**src/rtl/gcd_pkg.sv**
```systemverilog
// Shared definitions for the GCD datapath and its go/done driver.
package gcd_pkg;

  localparam int GCD_WIDTH = 8;

  typedef enum logic [1:0] {
    IDLE   = 2'd0,
    LAUNCH = 2'd1,
    WAIT   = 2'd2,
    RESP   = 2'd3
  } gcd_state_e;

endpackage

```
**src/rtl/gcd_driver_if.sv**
```systemverilog
// Request stream, gcd_machine go/done link and response stream of gcd_driver.
interface gcd_driver_if import gcd_pkg::*; #(
  parameter int WIDTH = GCD_WIDTH
) ();

  logic             req_valid;
  logic             req_ready;
  logic [WIDTH-1:0] req_a;
  logic [WIDTH-1:0] req_b;

  logic             gcd_go;
  logic [WIDTH-1:0] gcd_in1;
  logic [WIDTH-1:0] gcd_in2;
  logic [WIDTH-1:0] gcd_out;
  logic             gcd_done;

  logic             rsp_valid;
  logic             rsp_ready;
  logic [WIDTH-1:0] rsp_gcd;
  logic             rsp_err;

  modport master (
    input  req_valid, req_a, req_b, gcd_out, gcd_done, rsp_ready,
    output req_ready, gcd_go, gcd_in1, gcd_in2, rsp_valid, rsp_gcd, rsp_err
  );

  modport slave (
    output req_valid, req_a, req_b, gcd_out, gcd_done, rsp_ready,
    input  req_ready, gcd_go, gcd_in1, gcd_in2, rsp_valid, rsp_gcd, rsp_err
  );

endinterface

```
**src/rtl/gcd_req_fifo.sv**
```systemverilog
// Non-fall-through synchronous FIFO of operand pairs with registered full/empty.
module gcd_req_fifo #(
  parameter int DW    = 16,
  parameter int DEPTH = 4
) (
  input  logic          clk,
  input  logic          rst,
  input  logic          push_i,
  input  logic [DW-1:0] push_data_i,
  input  logic          pop_i,
  output logic [DW-1:0] pop_data_o,
  output logic          full_o,
  output logic          empty_o
);

  localparam int AW = $clog2(DEPTH);

  logic [DW-1:0] mem_q [DEPTH];
  logic [AW:0]   wptr_q, wptr_d;
  logic [AW:0]   rptr_q, rptr_d;
  logic          full_q, full_d;
  logic          empty_q, empty_d;
  logic          do_push, do_pop;

  // Accept gates use the registered flags, so a push while full is dropped
  // even if a pop frees a slot in the same cycle.
  assign do_push = push_i && !full_q;
  assign do_pop  = pop_i && !empty_q;

  always_comb begin
    wptr_d  = do_push ? wptr_q + 1'b1 : wptr_q;
    rptr_d  = do_pop  ? rptr_q + 1'b1 : rptr_q;
    empty_d = (wptr_d == rptr_d);
    full_d  = (wptr_d[AW] != rptr_d[AW]) && (wptr_d[AW-1:0] == rptr_d[AW-1:0]);
  end

  always_ff @(posedge clk or negedge rst) begin
    if (!rst) begin
      wptr_q  <= '0;
      rptr_q  <= '0;
      full_q  <= 1'b0;
      empty_q <= 1'b1;
    end else begin
      wptr_q  <= wptr_d;
      rptr_q  <= rptr_d;
      full_q  <= full_d;
      empty_q <= empty_d;
    end
  end

  always_ff @(posedge clk) begin
    if (do_push) mem_q[wptr_q[AW-1:0]] <= push_data_i;
  end

  assign pop_data_o = mem_q[rptr_q[AW-1:0]];
  assign full_o     = full_q;
  assign empty_o    = empty_q;

endmodule

```
**src/rtl/gcd_driver.sv**
```systemverilog
// Initiator for gcd_machine: buffers operand pairs, runs one GCD at a time,
// resolves zero operands locally. Optional WAIT abort: GCD_DRV_TIMEOUT_EN.
module gcd_driver import gcd_pkg::*; #(
  parameter int WIDTH      = GCD_WIDTH,
  parameter int FIFO_DEPTH = 4,
  parameter int TIMEOUT    = 1023
) (
  input logic          clk,
  input logic          rst,
  gcd_driver_if.master bus
);

  gcd_state_e       state_q, state_d;
  logic [WIDTH-1:0] in1_q, in1_d;
  logic [WIDTH-1:0] in2_q, in2_d;
  logic [WIDTH-1:0] rsp_gcd_q, rsp_gcd_d;
  logic             rsp_err_q, rsp_err_d;

  logic               fifo_pop, fifo_full, fifo_empty;
  logic [2*WIDTH-1:0] fifo_data;
  logic [WIDTH-1:0]   op_a, op_b;

  gcd_req_fifo #(
    .DW    (2*WIDTH),
    .DEPTH (FIFO_DEPTH)
  ) u_fifo (
    .clk         (clk),
    .rst         (rst),
    .push_i      (bus.req_valid),
    .push_data_i ({bus.req_a, bus.req_b}),
    .pop_i       (fifo_pop),
    .pop_data_o  (fifo_data),
    .full_o      (fifo_full),
    .empty_o     (fifo_empty)
  );

  assign op_a = fifo_data[2*WIDTH-1:WIDTH];
  assign op_b = fifo_data[WIDTH-1:0];

`ifdef GCD_DRV_TIMEOUT_EN
  localparam int CW = $clog2(TIMEOUT + 1);
  logic [CW-1:0] to_cnt_q, to_cnt_d;
  logic          to_expired;

  // The counter reaches TIMEOUT on the edge that leaves WAIT, so exactly
  // TIMEOUT WAIT cycles elapse before the abort response.
  assign to_expired = (to_cnt_q == CW'(TIMEOUT - 1));

  always_ff @(posedge clk or negedge rst) begin
    if (!rst) to_cnt_q <= '0;
    else      to_cnt_q <= to_cnt_d;
  end
`else
  logic unused_timeout;
  assign unused_timeout = |TIMEOUT;
`endif

  always_comb begin
    state_d   = state_q;
    in1_d     = in1_q;
    in2_d     = in2_q;
    rsp_gcd_d = rsp_gcd_q;
    rsp_err_d = rsp_err_q;
    fifo_pop  = 1'b0;
`ifdef GCD_DRV_TIMEOUT_EN
    to_cnt_d  = to_cnt_q;
`endif
    case (state_q)
      IDLE: begin
        if (!fifo_empty) begin
          fifo_pop = 1'b1;
          if (op_a != '0 && op_b != '0) begin
            in1_d   = op_a;
            in2_d   = op_b;
            state_d = LAUNCH;
          end else begin
            // Subtractive GCD never terminates on zero; answer here instead.
            rsp_gcd_d = (op_a == '0) ? op_b : op_a;
            rsp_err_d = (op_a == '0) && (op_b == '0);
            state_d   = RESP;
          end
        end
      end
      LAUNCH: begin
        // gcd_done is deliberately not looked at here: it may be a level
        // left over from the previous operation.
        state_d = WAIT;
`ifdef GCD_DRV_TIMEOUT_EN
        to_cnt_d = '0;
`endif
      end
      WAIT: begin
        if (bus.gcd_done) begin
          rsp_gcd_d = bus.gcd_out;
          rsp_err_d = 1'b0;
          state_d   = RESP;
        end
`ifdef GCD_DRV_TIMEOUT_EN
        else if (to_expired) begin
          rsp_gcd_d = '0;
          rsp_err_d = 1'b1;
          state_d   = RESP;
          to_cnt_d  = CW'(TIMEOUT);
        end else begin
          to_cnt_d = to_cnt_q + 1'b1;
        end
`endif
      end
      RESP: begin
        if (bus.rsp_ready) state_d = IDLE;
      end
      default: state_d = IDLE;
    endcase
  end

  always_ff @(posedge clk or negedge rst) begin
    if (!rst) begin
      state_q   <= IDLE;
      in1_q     <= '0;
      in2_q     <= '0;
      rsp_gcd_q <= '0;
      rsp_err_q <= 1'b0;
    end else begin
      state_q   <= state_d;
      in1_q     <= in1_d;
      in2_q     <= in2_d;
      rsp_gcd_q <= rsp_gcd_d;
      rsp_err_q <= rsp_err_d;
    end
  end

  assign bus.req_ready = !fifo_full;
  assign bus.gcd_go    = (state_q == LAUNCH);
  assign bus.gcd_in1   = in1_q;
  assign bus.gcd_in2   = in2_q;
  assign bus.rsp_valid = (state_q == RESP);
  assign bus.rsp_gcd   = rsp_gcd_q;
  assign bus.rsp_err   = rsp_err_q;

endmodule

```
**src/flat_wrapper.sv**
```systemverilog
// flat-port wrapper written by rule: the top's interface ports become plain ports
module gcd_driver_flat import gcd_pkg::*;
#(
  parameter int WIDTH      = GCD_WIDTH,
  parameter int FIFO_DEPTH = 4,
  parameter int TIMEOUT    = 1023
)
  (clk, rst, bus_req_valid, bus_req_a, bus_req_b, bus_gcd_out, bus_gcd_done, bus_rsp_ready, bus_req_ready, bus_gcd_go, bus_gcd_in1, bus_gcd_in2, bus_rsp_valid, bus_rsp_gcd, bus_rsp_err);
  gcd_driver_if #(.WIDTH(WIDTH)) bus_i ();
  input logic clk;
  input logic rst;
  input wire logic [$bits(bus_i.req_valid)-1:0] bus_req_valid;
  input wire logic [$bits(bus_i.req_a)-1:0] bus_req_a;
  input wire logic [$bits(bus_i.req_b)-1:0] bus_req_b;
  input wire logic [$bits(bus_i.gcd_out)-1:0] bus_gcd_out;
  input wire logic [$bits(bus_i.gcd_done)-1:0] bus_gcd_done;
  input wire logic [$bits(bus_i.rsp_ready)-1:0] bus_rsp_ready;
  output wire logic [$bits(bus_i.req_ready)-1:0] bus_req_ready;
  output wire logic [$bits(bus_i.gcd_go)-1:0] bus_gcd_go;
  output wire logic [$bits(bus_i.gcd_in1)-1:0] bus_gcd_in1;
  output wire logic [$bits(bus_i.gcd_in2)-1:0] bus_gcd_in2;
  output wire logic [$bits(bus_i.rsp_valid)-1:0] bus_rsp_valid;
  output wire logic [$bits(bus_i.rsp_gcd)-1:0] bus_rsp_gcd;
  output wire logic [$bits(bus_i.rsp_err)-1:0] bus_rsp_err;
  assign bus_i.req_valid = bus_req_valid;
  assign bus_i.req_a = bus_req_a;
  assign bus_i.req_b = bus_req_b;
  assign bus_i.gcd_out = bus_gcd_out;
  assign bus_i.gcd_done = bus_gcd_done;
  assign bus_i.rsp_ready = bus_rsp_ready;
  assign bus_req_ready = bus_i.req_ready;
  assign bus_gcd_go = bus_i.gcd_go;
  assign bus_gcd_in1 = bus_i.gcd_in1;
  assign bus_gcd_in2 = bus_i.gcd_in2;
  assign bus_rsp_valid = bus_i.rsp_valid;
  assign bus_rsp_gcd = bus_i.rsp_gcd;
  assign bus_rsp_err = bus_i.rsp_err;
  gcd_driver #(.WIDTH(WIDTH), .FIFO_DEPTH(FIFO_DEPTH), .TIMEOUT(TIMEOUT)) u_core (.clk(clk), .rst(rst), .bus(bus_i));
endmodule
```
**config.mk**
```make
export PLATFORM = asap7
export DESIGN_NAME = gcd_driver_flat
export DESIGN_NICKNAME = d
export VERILOG_FILES = /design/src/rtl/gcd_pkg.sv /design/src/rtl/gcd_driver_if.sv /design/src/rtl/gcd_req_fifo.sv /design/src/rtl/gcd_driver.sv /design/src/flat_wrapper.sv
export SDC_FILE = /design/constraint.sdc
export NUM_CORES = 1
export LEC_CHECK = 0
export BUFFER_PORTS_ARGS = -buffer_cell BUFx2_ASAP7_75t_R
export CAP_MARGIN = 10
export CORE_MARGIN = 1.5
export CORE_UTILIZATION = 30
export CORNER = TC
export DETAILED_ROUTE_END_ITERATION = 10
export GPL_TIMING_DRIVEN = 0
export SLEW_MARGIN = 15
export SYNTH_ARGS = -nofsm -noshare
export SYNTH_HDL_FRONTEND = slang
export SYNTH_HIERARCHICAL = 1
export SYNTH_MINIMUM_KEEP_SIZE = 0
export SYNTH_SLANG_ARGS = --single-unit
```
**constraint.sdc**
```tcl
# times in ps, capacitances in fF
create_clock -name clk -period 400 [get_ports clk]
set_input_delay 60 -clock clk [delete_from_list [all_inputs] [get_ports clk]]
set_output_delay 60 -clock clk [all_outputs]
set_load 1 [all_outputs]
```
---- Yosys cells after proc, flatten, opt, wreduce, memory -nomap -nowiden ----
Memories as Yosys holds them, arrays and structs flattened.
Cells that the tools add are included.
operators by class
  reduce and logical (&&, ||, !) cells .... 16
  equality and inequality tests ........... 10
  $mul .................................... 0
  shift-type cells ........................ 0
  bitwise gates (word level) .............. 1
  add/sub/neg operators ................... 2
  $lt $le $gt $ge ......................... 0
  divide/modulo/power cells ............... 0
  mux-type cells .......................... 20
operator list
  kind                   number
  $mux W8                4
  $logic_not A8 Y1       2
  $pmux W8 S2            1
  $reduce_bool A8 Y1     2
  $mux W2                4
  $ne A2 B2 Y1 const B   4
  $pmux W2 S4            1
  $mux W1                7
  $add A3 B1 Y3 const B  2
  $mux W3                2
  $reduce_and A3 Y1      2
  $logic_and A1 B1 Y1    5
  $eq A2 B2 Y1 const B   2
  $reduce_and A4 Y1      1
  $eq A3 B3 Y1           1
  $eq A2 B1 Y1 const B   1
  $eq A2 B2 Y1           1
  $logic_not A1 Y1       2
  $logic_not A2 Y1       1
  $pmux W1 S2            1
  $reduce_bool A2 Y1     1
  $ne A1 B1 Y1           1
  $not A1 Y1             1
storage, ports and cells
  memories kept ........................... 1
  output and inout bits ................... 28
  memory bits (read-only) ................. 0
  register bits after elaboration ......... 35
  logic and storage cells ................. 59
  bits in latches ......................... 0
  bits of input ports ..................... 29
  bits in writable memories ............... 64
memories
  memory               words  bits a word  rd ports  clocked after Yosys merged registers in  wr ports  RTL line            text
  u_core.u_fifo.mem_q  4      16           1         0                                        1         gcd_req_fifo.sv:18  logic [DW-1:0] mem_q [DEPTH];

---- Logic depth before layout (Yosys ltp) ----
Gate-level depths: netlist of run 1.
  depth in word-level cells ............... 6
  gate-level depth with buffers ........... 11
  depth with buffers taken out ............ 7

---- Modules after synthesis ----
Netlist of run 1, hierarchy kept.
by module, submodules not included
  module        cells an instance  sequential area each (sq um)  area an instance (sq um)  instances
  gcd_req_fifo  375                21.695                        50.957                    1
  gcd_driver    165                10.235                        21.753                    1

---- Worst setup path after synthesis of run 1 ----
Ideal clock, no wire load.
  kind .................................... register to register
  start point ............................. register u_core.u_fifo.rptr_q[0]
  end point ............................... register u_core.in1_q[2] (netlist: u_core/bus.gcd_in1[2])
  data required time ...................... 381.0 ps
  path slack .............................. 11.1 ps
  stages on the path, launching flop included .. 12
  period minus slack after synthesis ...... 388.9 ps
  library setup time ...................... 19.0 ps
  path buffers ............................ 4
  data arrival time ....................... 369.9 ps
  path through ............................ DFFASRHQNx1 > BUFx3 > BUFx2 > NAND2x1 > OA211x2 > AO21x1 > OR4x1 > OA22x2 > BUFx6f > NAND2x2 > BUFx4f > AO21x1
between the ends
  word-level cells in the longest chain between the ends .. 4
  elaborated cells on any way between the ends .. 5
  classes of those cells .................. reduce/logical: 4; memory: 1
ends and longest elaborated chain
  element                        RTL line            text
  start: declaration             gcd_req_fifo.sv:20  logic [AW:0] rptr_q, rptr_d;
  start signal: assignment       gcd_req_fifo.sv:45  rptr_q <= rptr_d;
  $mem_v2 Z4 W16                 n/a
  named net u_core.fifo_data[9]  gcd_driver.sv:20    logic [2*WIDTH-1:0] fifo_data;
  $reduce_bool A8 Y1             gcd_driver.sv:72    if (op_a != '0 && op_b != '0) begin
  $logic_and A1 B1 Y1            gcd_driver.sv:72
  $reduce_and A3 Y1 (no line)    n/a
  end signal: assignment         gcd_driver.sv:125   in1_q <= in1_d;
  end: declaration               gcd_driver.sv:14    logic [WIDTH-1:0] in1_q, in1_d;
The timed path passes the listed nets, and every way through them passes these cells.
A chain may end at the register's enable or synchronous reset.

---- Final worst setup path of run 1 ----
  start point ............................. register u_core.u_fifo.rptr_q[0]
  end point ............................... register u_core.in2_q[0] (netlist: u_core/bus.gcd_in2[0])
between the ends
  word-level cells in the longest chain between the ends .. 4
  elaborated cells on any way between the ends .. 5
  classes of those cells .................. reduce/logical: 4; memory: 1
ends and longest elaborated chain
  element                        RTL line           text
  $mem_v2 Z4 W16                 n/a
  named net u_core.fifo_data[6]  gcd_driver.sv:20
  $reduce_bool A8 Y1             gcd_driver.sv:72
  $logic_and A1 B1 Y1            gcd_driver.sv:72
  $reduce_and A3 Y1 (no line)    n/a
  end signal: assignment         gcd_driver.sv:126  in2_q <= in2_d;
  end: declaration               gcd_driver.sv:15   logic [WIDTH-1:0] in2_q, in2_d;
The timed path passes the listed nets, and every way through them passes these cells.

==> results of run 1 <==
[worst max path at each step]
stage | startpoint | to | slack, ps | depth (start not counted)
after CTS | u_core/u_fifo/rptr_q[1] | u_core/bus.rsp_gcd[3] | 2 | 10
after floorplan | u_core/u_fifo/rptr_q[0] | u_core/bus.gcd_in1[2] | 11 | 11
after global routing | u_core/u_fifo/rptr_q[0] | u_core/bus.gcd_in1[3] | 3 | 11
after global placement | u_core/u_fifo/rptr_q[0] | u_core/bus.gcd_in1[3] | -29 | 11
final | u_core/u_fifo/rptr_q[0] | u_core/bus.gcd_in2[0] | 13 | 11
after detailed placement | u_core/u_fifo/rptr_q[0] | u_core/bus.gcd_in2[2] | -31 | 11
[power by group through the flow]
stage	Combinational (W)	Clock (W)	Sequential, W
4_1_cts	0.00101	0.000174	0.000619
5_1_grt	0.00109	0.000183	0.000626
3_3_place_gp	0.000984	0	0.000631
2_1_floorplan	0.000825	0	0.000625
6_report	0.00104	0.000172	0.000618
3_5_place_dp	0.000987	0	0.000632
[state kept, by name, summed over array words and instances, names as in the netlist]
| register | flops |
|---|---|
| u_core/bus.gcd_in1 | 8 |
| u_core/u_fifo/wptr_q | 3 |
| u_core/u_fifo/empty_o | 1 |
| u_core/bus.gcd_in2 | 8 |
| u_core/u_fifo/mem_q | 64 |
| u_core/state_q | 2 |
| u_core/u_fifo/full_o | 1 |
| u_core/u_fifo/rptr_q | 3 |
| u_core/bus.rsp_err | 1 |
| u_core/bus.rsp_gcd | 8 |
[final cells by class]
cell class | instances | area (um2) | area share (%)
sequential | 99 | 31.93 | 37.71
tap | 114 | 3.324 | 3.926
multi-input combinational | 345 | 34.90 | 41.23
tie | 35 | 1.531 | 1.808
timing repair buffer | 64 | 4.768 | 5.631
clock inverter | 5 | 0.4228 | 0.4994
inverter | 64 | 2.887 | 3.410
clock buffer | 11 | 1.327 | 1.567
buffer | 31 | 3.572 | 4.219
[synthesized netlist by cell type, drive strengths merged, types with 11 or more instances]
| master | count |
|---|---|
| OAI21 | 13 |
| INV | 64 |
| AO21 | 98 |
| DFFASRHQN | 35 |
| OA211 | 16 |
| NAND2 | 27 |
| BUF | 32 |
| NOR2 | 53 |
| OR3 | 11 |
| OR2 | 17 |
| AND2 | 27 |
| DFFHQN | 64 |
| AND3 | 22 |
| OA21 | 15 |
[critical path: cells and delay by family, from the launching register on]
family	cells	cell delay, ps
AO/OA/AOI/OAI	4	123
buffers and inverters	4	103
flip-flops	1	68
AND/OR/NAND/NOR	3	79
[cell families (layout without fill, tap and decap cells)]
family / Yosys count / in the layout / synth area share [%]
AOI/OAI and AO/OA: 163 / 163 / 23.80
xor gates and xnor gates: 4 / 4 / 0.9023
buffers and inverters: 96 / 175 / 8.482
DFF: 99 / 99 / 43.91
other: 2 / 35 / 0.1203
and+or+nand+nor: 176 / 178 / 22.78
[per-stage QoR]
stage	instance area [um2]	worst slack [ps]	std cells	utilization (%)	hold slack, ps
after CTS	83.89	1.567	763	35.05	3.751
after global placement	81.56	-28.54	743	34.08	64.61
after global routing	84.67	2.755	768	35.37	7.095
after detailed placement	81.56	-31.09	743	34.08	64.47
after floorplan	74.15	11.08	573	-	33.33
final	84.67	12.64	768	35.37	11.37
[repair_timing]
action | CTS | global route
endpoints found under the hold margin | 0 | 1
gates cloned | 0 | 2
setup buffers | 5 | 2
pin swaps | 3 | 3
hold buffers | 0 | 1
gates resized for setup | 13 | 11
setup endpoints to repair | 25 | 24
[layer usage]
layer / GRT usage (%) / vias to the layer above / routed length, um
M7: 0 / - / 0
M6: 0 / 0 / 0
M5: 1.605 / 0 / 40
M4: 2.100 / 33 / 143
M3: 10.37 / 255 / 731
M2: 14.39 / 2822 / 733
M1: - / 2001 / -
==> flow_summary.toml, run 1 <==
[outcome]
outcome = "complete, no violations"

[clock_tree]
clkTransAtPathRegs_ps = 31
clock_tree_root_buffer_cell = "BUFx4"
worstSkewPairLatency_ps = 70
maximum_level_of_the_cts_h_tree = 3
tritoncts = "built"
cts_sinks = 99
cts_bufs_inserted = 9
cts_max_path_buffers = 2

[die]
core_region_area_um2 = 239.3
floorplan.initialDensity_pct = 30.38
die_height_um = 18.57
io_pins = 57
die-area_um2 = 344.8
floorplan.rows = 57
dieWidth_um = 18.57

[drt]
drt-wirelength-per-cell_um = 2.148
routed_wirelength_um = 1650
drt_iter0_markers = 83
dr.pass1.iters = 3
post-route-drc-count = 0
routed-via-count = 5111
drt-vias-per-instance = 6.655
route.antenna.remaining_nets = 0

[critical_path]
worst_r2r_endpoint = "u_core/bus.gcd_in2[0]"
endpoint_kind = "register"
critPathMaxStageDelay_ps = 68
critical_path.max_fanout = 10
critPathRequiredTime_ps = 465
cp_slowest_cell = "DFFASRHQNx1"
reg2reg_depth = 11
critical_path_class = "reg2reg"
crit_arrival_ps = 452
path_cells = "BUFx6f, BUFx4f, NAND2x1, OA211x2, AO21x1, OR4x1, OA22x2, BUFx6f, BUFx4f, AND3x1, AO21x1"
reg2reg_slack_ps = 13
critical_path.reg2reg.startpoint = "u_core/u_fifo/rptr_q[0]"
worst_setup_path_start_kind = "register"

[global_route]
grt_start_max_net_pins = 36
first_global_vias = 4557
grt_overflow = 0
grt_usage_pct = 5.788
grt_pass1_wl_um = 2478

[placement]
gpl.final_weighted_congestion = 0.5475
port-buffer-count = 56
dpl.hpwl_um = 1177

[timing]
finalHoldViolCount = 0
tns_ps = 0
final_critical_path_time_including_i_o_delays_and_setup_ps = 387.4
worst_slew_pin_slew_ps = 162.4
maxSlewHeadroom_pct = 49.25
clock.fmax_mhz = 2582
final_max_slew_viol_count = 0
final.period_utilization_pct = 96.84
skew_ps = 5.589
finalSetupViolations = 0
setup_repair_after_global_routing_missed_its_margin = "no"

[min_path]
whs_endpoint = "u_core/u_fifo/mem_q[1][7]"
hold_path.startpoint = "bus_req_b[7]"
worst_hold_path_type = "in2reg"
holdPathStages = 2

[yosys]
synth_ff_type = "DFFHQNx1"
post_synth_inst_count = 540
synth.cell_area_um2 = 72.71
ys_async_sr_fraction_pct = 35.35
sequential_cell_area_fraction_in_the_yosys_report_pct = 43.91
post-synth-top-area-cell = "DFFHQNx1"
netlist-cell-type-count = 43
synth_top_cell_area_share_pct = 25.67
yosysWarningCount = 34
syn-mean-instance-area_um2 = 0.1346
postSynthRegisterBits = 99
synth.top_cells.by_area = "DFFHQNx1 26%, DFFASRHQNx1 18%, AO21x1 11%"

[layout]
most-common-layout-cells = "83 x AO21x1, 64 x BUFx2, 64 x DFFHQNx1, 61 x INVx1, 53 x NOR2x1"
nets = 678
final.fill_count = 1197
number_of_antenna_repair_diodes = 0
flow.area_growth_from_synthesis_pct = 16.44
final_layout_size_suffix_gt1_share_pct = 34.71
layout.cells.most_common = "AO21x1"

[power_and_ir_drop]
powerDensity_mw_per_mm2 = 21560
switchingPower_w = 0.0007079
share_clk_of_total_power_pct = 9.4
sw_frac_of_total_pct = 38.79
leakage_nw = 64.45
report.power.total_w = 0.001825
comb_power_share_pct = 56.7
intPower_w = 0.001117
p_seq_share_pct = 33.8
peak_vdd_ir_mv = 5.231

[flow_run]
drv.max_cap_violation_count = 0
Power figures use the tool's default switching activity.
==> run 2, diff against run 1 <==
clock period = 490 ps   (was 400 ps; I/O delays follow)
==> run 2 against run 1 <==
Net effect:
- first-iteration DRC count shrank 12%
- fmax down 12%
- total power fell by 20%
- highest routed layer unchanged
- sequential share of layout area grew 0.61 points
- largest cell class unchanged
- global-route usage about the same
- largest power group unchanged
- combinational power decreased by 22%
- sequential cell count unchanged
==> flow_summary.toml, run 2 (synthesis results as in run 1) <==
[drt]
drt-wirelength-per-cell_um = 2.140
routed_wirelength_um = 1624
dr.pass1.iters = 4
drt-vias-per-instance = 6.648
drt_iter0_markers = 73
routed-via-count = 5046
post-route-drc-count = 0
route.antenna.remaining_nets = 0

[placement]
port-buffer-count = 56
dpl.hpwl_um = 1177
gpl.final_weighted_congestion = 0.5475

[timing]
maxSlewHeadroom_pct = 49.18
final_max_slew_viol_count = 0
worst_slew_pin_slew_ps = 162.6
setup_repair_after_global_routing_missed_its_margin = "no"
final_critical_path_time_including_i_o_delays_and_setup_ps = 439.7
clock.fmax_mhz = 2274
finalSetupViolations = 0
tns_ps = 0
hold_ws_ps = 17.87
skew_ps = 5.227
final.period_utilization_pct = 89.73
finalHoldViolCount = 0

[die]
die-area_um2 = 344.8
io_pins = 57
floorplan.rows = 57
die_height_um = 18.57
floorplan.initialDensity_pct = 30.38
dieWidth_um = 18.57
core_region_area_um2 = 239.3

[critical_path]
critPathRequiredTime_ps = 542
path_cells = "INVx1, BUFx2, BUFx2, OA211x2, AO21x1, OR4x1, OA22x2, BUFx6f, NAND2x2, BUFx4f, AO21x1"
worst_setup_path_start_kind = "register"
cp_slowest_cell = "DFFASRHQNx1"
critical_path.max_fanout = 10
endpoint_kind = "register"
critPathMaxStageDelay_ps = 68
critical_path_class = "reg2reg"
crit_arrival_ps = 491
reg2reg_slack_ps = 50

[outcome]
outcome = "complete, no violations"

[clock_tree]
clock_tree_root_buffer_cell = "BUFx4"
clkTransAtPathRegs_ps = 30
tritoncts = "built"
cts_bufs_inserted = 9
cts-hold-fix-buffers = 0
maximum_level_of_the_cts_h_tree = 3
worstSkewPairLatency_ps = 69
cts_max_path_buffers = 2
postCtsSetupBuffers = 0
cts_sinks = 99
post_cts_resize_count = 0

[power_and_ir_drop]
peak_vdd_ir_mv = 4.064
powerDensity_mw_per_mm2 = 17420
leakage_nw = 62.52

[global_route]
grt_overflow = 0
grt_pass1_wl_um = 2480
grt_start_max_net_pins = 36
first_global_vias = 4534
grt_usage_pct = 5.786

[layout]
flip_flop_count_of_the_largest_register_after_layout = 64
storage_cell_area_um2 = 31.93
final_layout_size_suffix_gt1_share_pct = 32.71
layout.cells.most_common = "AO21x1"
final.fill_count = 1190
most-common-layout-cells = "89 x AO21x1, 70 x BUFx2, 64 x DFFHQNx1, 62 x INVx1, 53 x NOR2x1"
number_of_antenna_repair_diodes = 0
multiInputGateArea_um2 = 34.53
nets = 669
flow.area_growth_from_synthesis_pct = 14.58

[min_path]
worst_hold_path_type = "in2reg"

[flow_run]
drv.max_cap_violation_count = 0
-- run 2: final cells by class --
cell class,count,share of cell area [%]
Timing Repair Buffer,56,4.900
Sequential cell,99,38.33
Tap cell,114,3.990
Clock inverter,5,0.5075
Multi-Input combinational cell,343,41.44
Inverter,64,3.448
Tie cell,35,1.838
Clock buffer,11,1.593
Buffer,32,3.955
-- run 2: path summary, 6_finish.rpt --
path                       cells after the start                   endpoint                      start
max in group asynchronous                      1      u_core/u_fifo/empty_o                        rst
min reg2reg                                    2  u_core/u_fifo/mem_q[1][8]  u_core/u_fifo/mem_q[1][8]
min                                            2          u_core/state_q[1]              bus_rsp_ready
min in group asynchronous                      1      u_core/bus.rsp_gcd[5]                        rst
max reg2reg                                   11      u_core/bus.gcd_in1[2]    u_core/u_fifo/rptr_q[1]
max                                           11      u_core/bus.gcd_in1[2]    u_core/u_fifo/rptr_q[1]
-- run 2: critical path: cells and delay by family, from the launching register on --
family	cells	cell delay (ps)
and+or+nand+nor	2	74
AOI/OAI and AO/OA	4	135
buffers and inverters	5	136
DFF	1	68
-- run 2: layer usage --
layer,routed length (um),track usage [%],up-vias
M5,47,1.686,0
M2,728,14.55,2767
M6,0,0,0
M1,-,-,1980
M7,0,0,-
M4,137,1.998,31
M3,711,10.25,268
-- run 2: where the power goes --
group | total, W | switching, W | internal [W]
logic | 0.000806 | 0.000413 | 0.000393
registers | 0.000505 | 0.0000684 | 0.000437
clock network | 0.000140 | 0.0000849 | 0.0000554
-- run 2: through the flow --
| stage | power, W | std cells | worst slack, ps | area, um2 | util [%] |
|---|---|---|---|---|---|
| floorplan | 0.001184 | 573 | 101.1 | 74.15 | - |
| global placement | 0.001318 | 743 | 61.46 | 81.56 | 34.08 |
| detailed placement | 0.001321 | 743 | 58.91 | 81.56 | 34.08 |
| CTS | 0.001455 | 759 | 54.12 | 83.31 | 34.81 |
| global route | 0.001510 | 759 | 35.58 | 83.31 | 34.81 |
| finish | 0.001451 | 759 | 50.31 | 83.31 | 34.81 |
==> run 3, diff against run 2 <==
CTS_CLUSTER_SIZE = 16   (was unset)
PLACE_DENSITY_LB_ADDON = 0.08   (was unset)
==> run 3 against run 2 <==
Net effect:
- critical path depth is the same
- setup slack got worse by 11 ps
- design area rose by 1.0%
- count of clock-buffer cells in the layout grew 2
- fmax fell by 2.4%
- non-clock buffer count is the same
- clock power rose by 26%
- critical endpoint is now u_core/bus.gcd_in1[5]
- largest cell class unchanged
- highest routed layer unchanged
==> flow_summary.toml, run 3 (synthesis results as in run 1) <==
[drt]
routed-via-count = 5106
drt-vias-per-instance = 6.727
wl_m4_um = 99
wl_m3_um = 834
post-route-drc-count = 0
route.antenna.remaining_nets = 0
wire_length_on_m2_um = 794
routed_wirelength_um = 1774
drt-wirelength-per-cell_um = 2.337
dr.pass1.iters = 4
drt_iter0_markers = 100

[clock_tree]
clkTransAtPathRegs_ps = 32
postCtsSetupBuffers = 0
clock_tree_root_buffer_cell = "BUFx4"
post_cts_resize_count = 0
cts_sinks = 99
maximum_level_of_the_cts_h_tree = 3
tritoncts = "built"
worstSkewPairLatency_ps = 69
cts_bufs_inserted = 9
cts-hold-fix-buffers = 0
cts_max_path_buffers = 2

[critical_path]
endpoint_kind = "register"
critical_path_buf_inv_count = 5
path_cells = "INVx1, BUFx2, BUFx2, OA211x2, AO21x1, OR4x1, OA22x2, BUFx6f, NAND2x2, BUFx4f, AO21x1"
cp_slowest_cell = "DFFASRHQNx1"
critical_path_class = "reg2reg"
critPathMaxStageDelay_ps = 69
worst_setup_path_start_kind = "register"
reg2reg_slack_ps = 40
critical_path.reg2reg.startpoint = "u_core/u_fifo/rptr_q[1]"
crit_arrival_ps = 502
critPathRequiredTime_ps = 542
critical_path.top_delay_family = "buffers and inverters"
cp.depth = 11
critical_path.max_fanout = 10
worst_r2r_endpoint = "u_core/bus.gcd_in1[5]"
reg2reg_depth = 11

[die]
die-area_um2 = 344.8
dieWidth_um = 18.57
die_height_um = 18.57
floorplan.initialDensity_pct = 30.38
core_region_area_um2 = 239.3
io_pins = 57
floorplan.rows = 57

[timing]
final_max_slew_viol_count = 0
final.period_utilization_pct = 91.91
final_critical_path_time_including_i_o_delays_and_setup_ps = 450.4
clock.fmax_mhz = 2220
tns_ps = 0
skew_ps = 5.188
setup_repair_after_global_routing_missed_its_margin = "no"
worst_slew_pin_slew_ps = 166.5
maxSlewHeadroom_pct = 47.95
finalSetupViolations = 0
finalHoldViolCount = 0

[outcome]
outcome = "complete, no violations"

[placement]
placement.cell_area_um2 = 81.56
dpl.hpwl_um = 1279
port-buffer-count = 56
gpl.final_weighted_congestion = 0.5317

[min_path]
holdPathStages = 2
worst_hold_path_type = "in2reg"
hold_path.startpoint = "bus_rsp_ready"
whs_endpoint = "u_core/state_q[1]"

[global_route]
grt_usage_pct = 6.366
first_global_vias = 4758
grt_pass1_wl_um = 2706
grt_overflow = 0
grt_start_max_net_pins = 36

[layout]
flow.area_growth_from_synthesis_pct = 15.72
final_layout_size_suffix_gt1_share_pct = 32.71
most-common-layout-cells = "89 x AO21x1, 70 x BUFx2, 64 x DFFHQNx1, 62 x INVx1, 53 x NOR2x1"
nets = 669
layout.cells.most_common = "AO21x1"
flip_flop_count_of_the_largest_register_after_layout = 64
final_design_area_no_fill_um2 = 84.14
number_of_antenna_repair_diodes = 0

[power_and_ir_drop]
powerDensity_mw_per_mm2 = 17790
peak_vdd_ir_mv = 3.236
leakage_nw = 63.59

[flow_run]
drv.max_cap_violation_count = 0
==> run 3: changes by cell type in the layout (fill, tap and decap cells not counted), sizes merged <==
cell     change
CKINVDC      +1
INV          -3
BUF          +2
==> run 3: how the worst max path moves through the flow <==
stage                                       end                     from  slack (ps)
after floorplan           u_core/bus.gcd_in1[2]  u_core/u_fifo/rptr_q[0]         101
after detailed placement  u_core/bus.gcd_in1[6]  u_core/u_fifo/rptr_q[1]          48
after CTS                 u_core/bus.gcd_in1[6]  u_core/u_fifo/rptr_q[1]          42
after global routing      u_core/bus.gcd_in1[5]  u_core/u_fifo/rptr_q[1]          24
after global placement    u_core/bus.gcd_in1[5]  u_core/u_fifo/rptr_q[1]          52
final                     u_core/bus.gcd_in1[5]  u_core/u_fifo/rptr_q[1]          40
==> run 3: layer usage <==
| metal | global-route usage (%) | part of all wire (%) |
|---|---|---|
| M7 | 0 | 0 |
| M6 | 0 | 0 |
| M5 | 1.837 | 2.6 |
| M4 | 1.389 | 5.6 |
| M3 | 12.40 | 47 |
| M2 | 15.40 | 45 |
==> run 3: metrics by stage <==
step                      setup slack [ps]  instances  hold WS, ps  util [%]  total power [W]
after detailed placement             48.43        743        64.76     34.08         0.001334
after floorplan                      101.1        573        46.83         -         0.001184
final                                39.62        759        18.08     35.15         0.001497
after global routing                 23.60        759        12.59     35.15         0.001560
after CTS                            41.94        759        15.37     35.15         0.001506
after global placement               52.46        743        65.05     34.08         0.001330
==> run 3: layout make-up <==
cell class / count / area [um2]
plain buffers: 32 / 3.295
fillers: 1191 / 155.2
well taps: 114 / 3.324
multi-input cells: 343 / 34.53
repair buffers: 56 / 4.082
inverters: 64 / 2.872
clock buffers: 13 / 2.114
tie cells: 35 / 1.531
clock inverters: 3 / 0.4666
flip-flops and latches: 99 / 31.93
==> run 3: worst register-to-register path: stages, from the launching register on <==
cell and delay, ps:
DFFASRHQNx1 69, INVx1 16, BUFx2 34, BUFx2 41, OA211x2 47, AO21x1 41, OR4x1 57, OA22x2 32
BUFx6f 22, NAND2x2 24, BUFx4f 30, AO21x1 22
==> run 3: power by group <==
part	switching [W]	internal [W]
logic	0.000422	0.000393
clock network	0.0000874	0.0000892
registers	0.0000686	0.000436
total	0.000578	0.000919
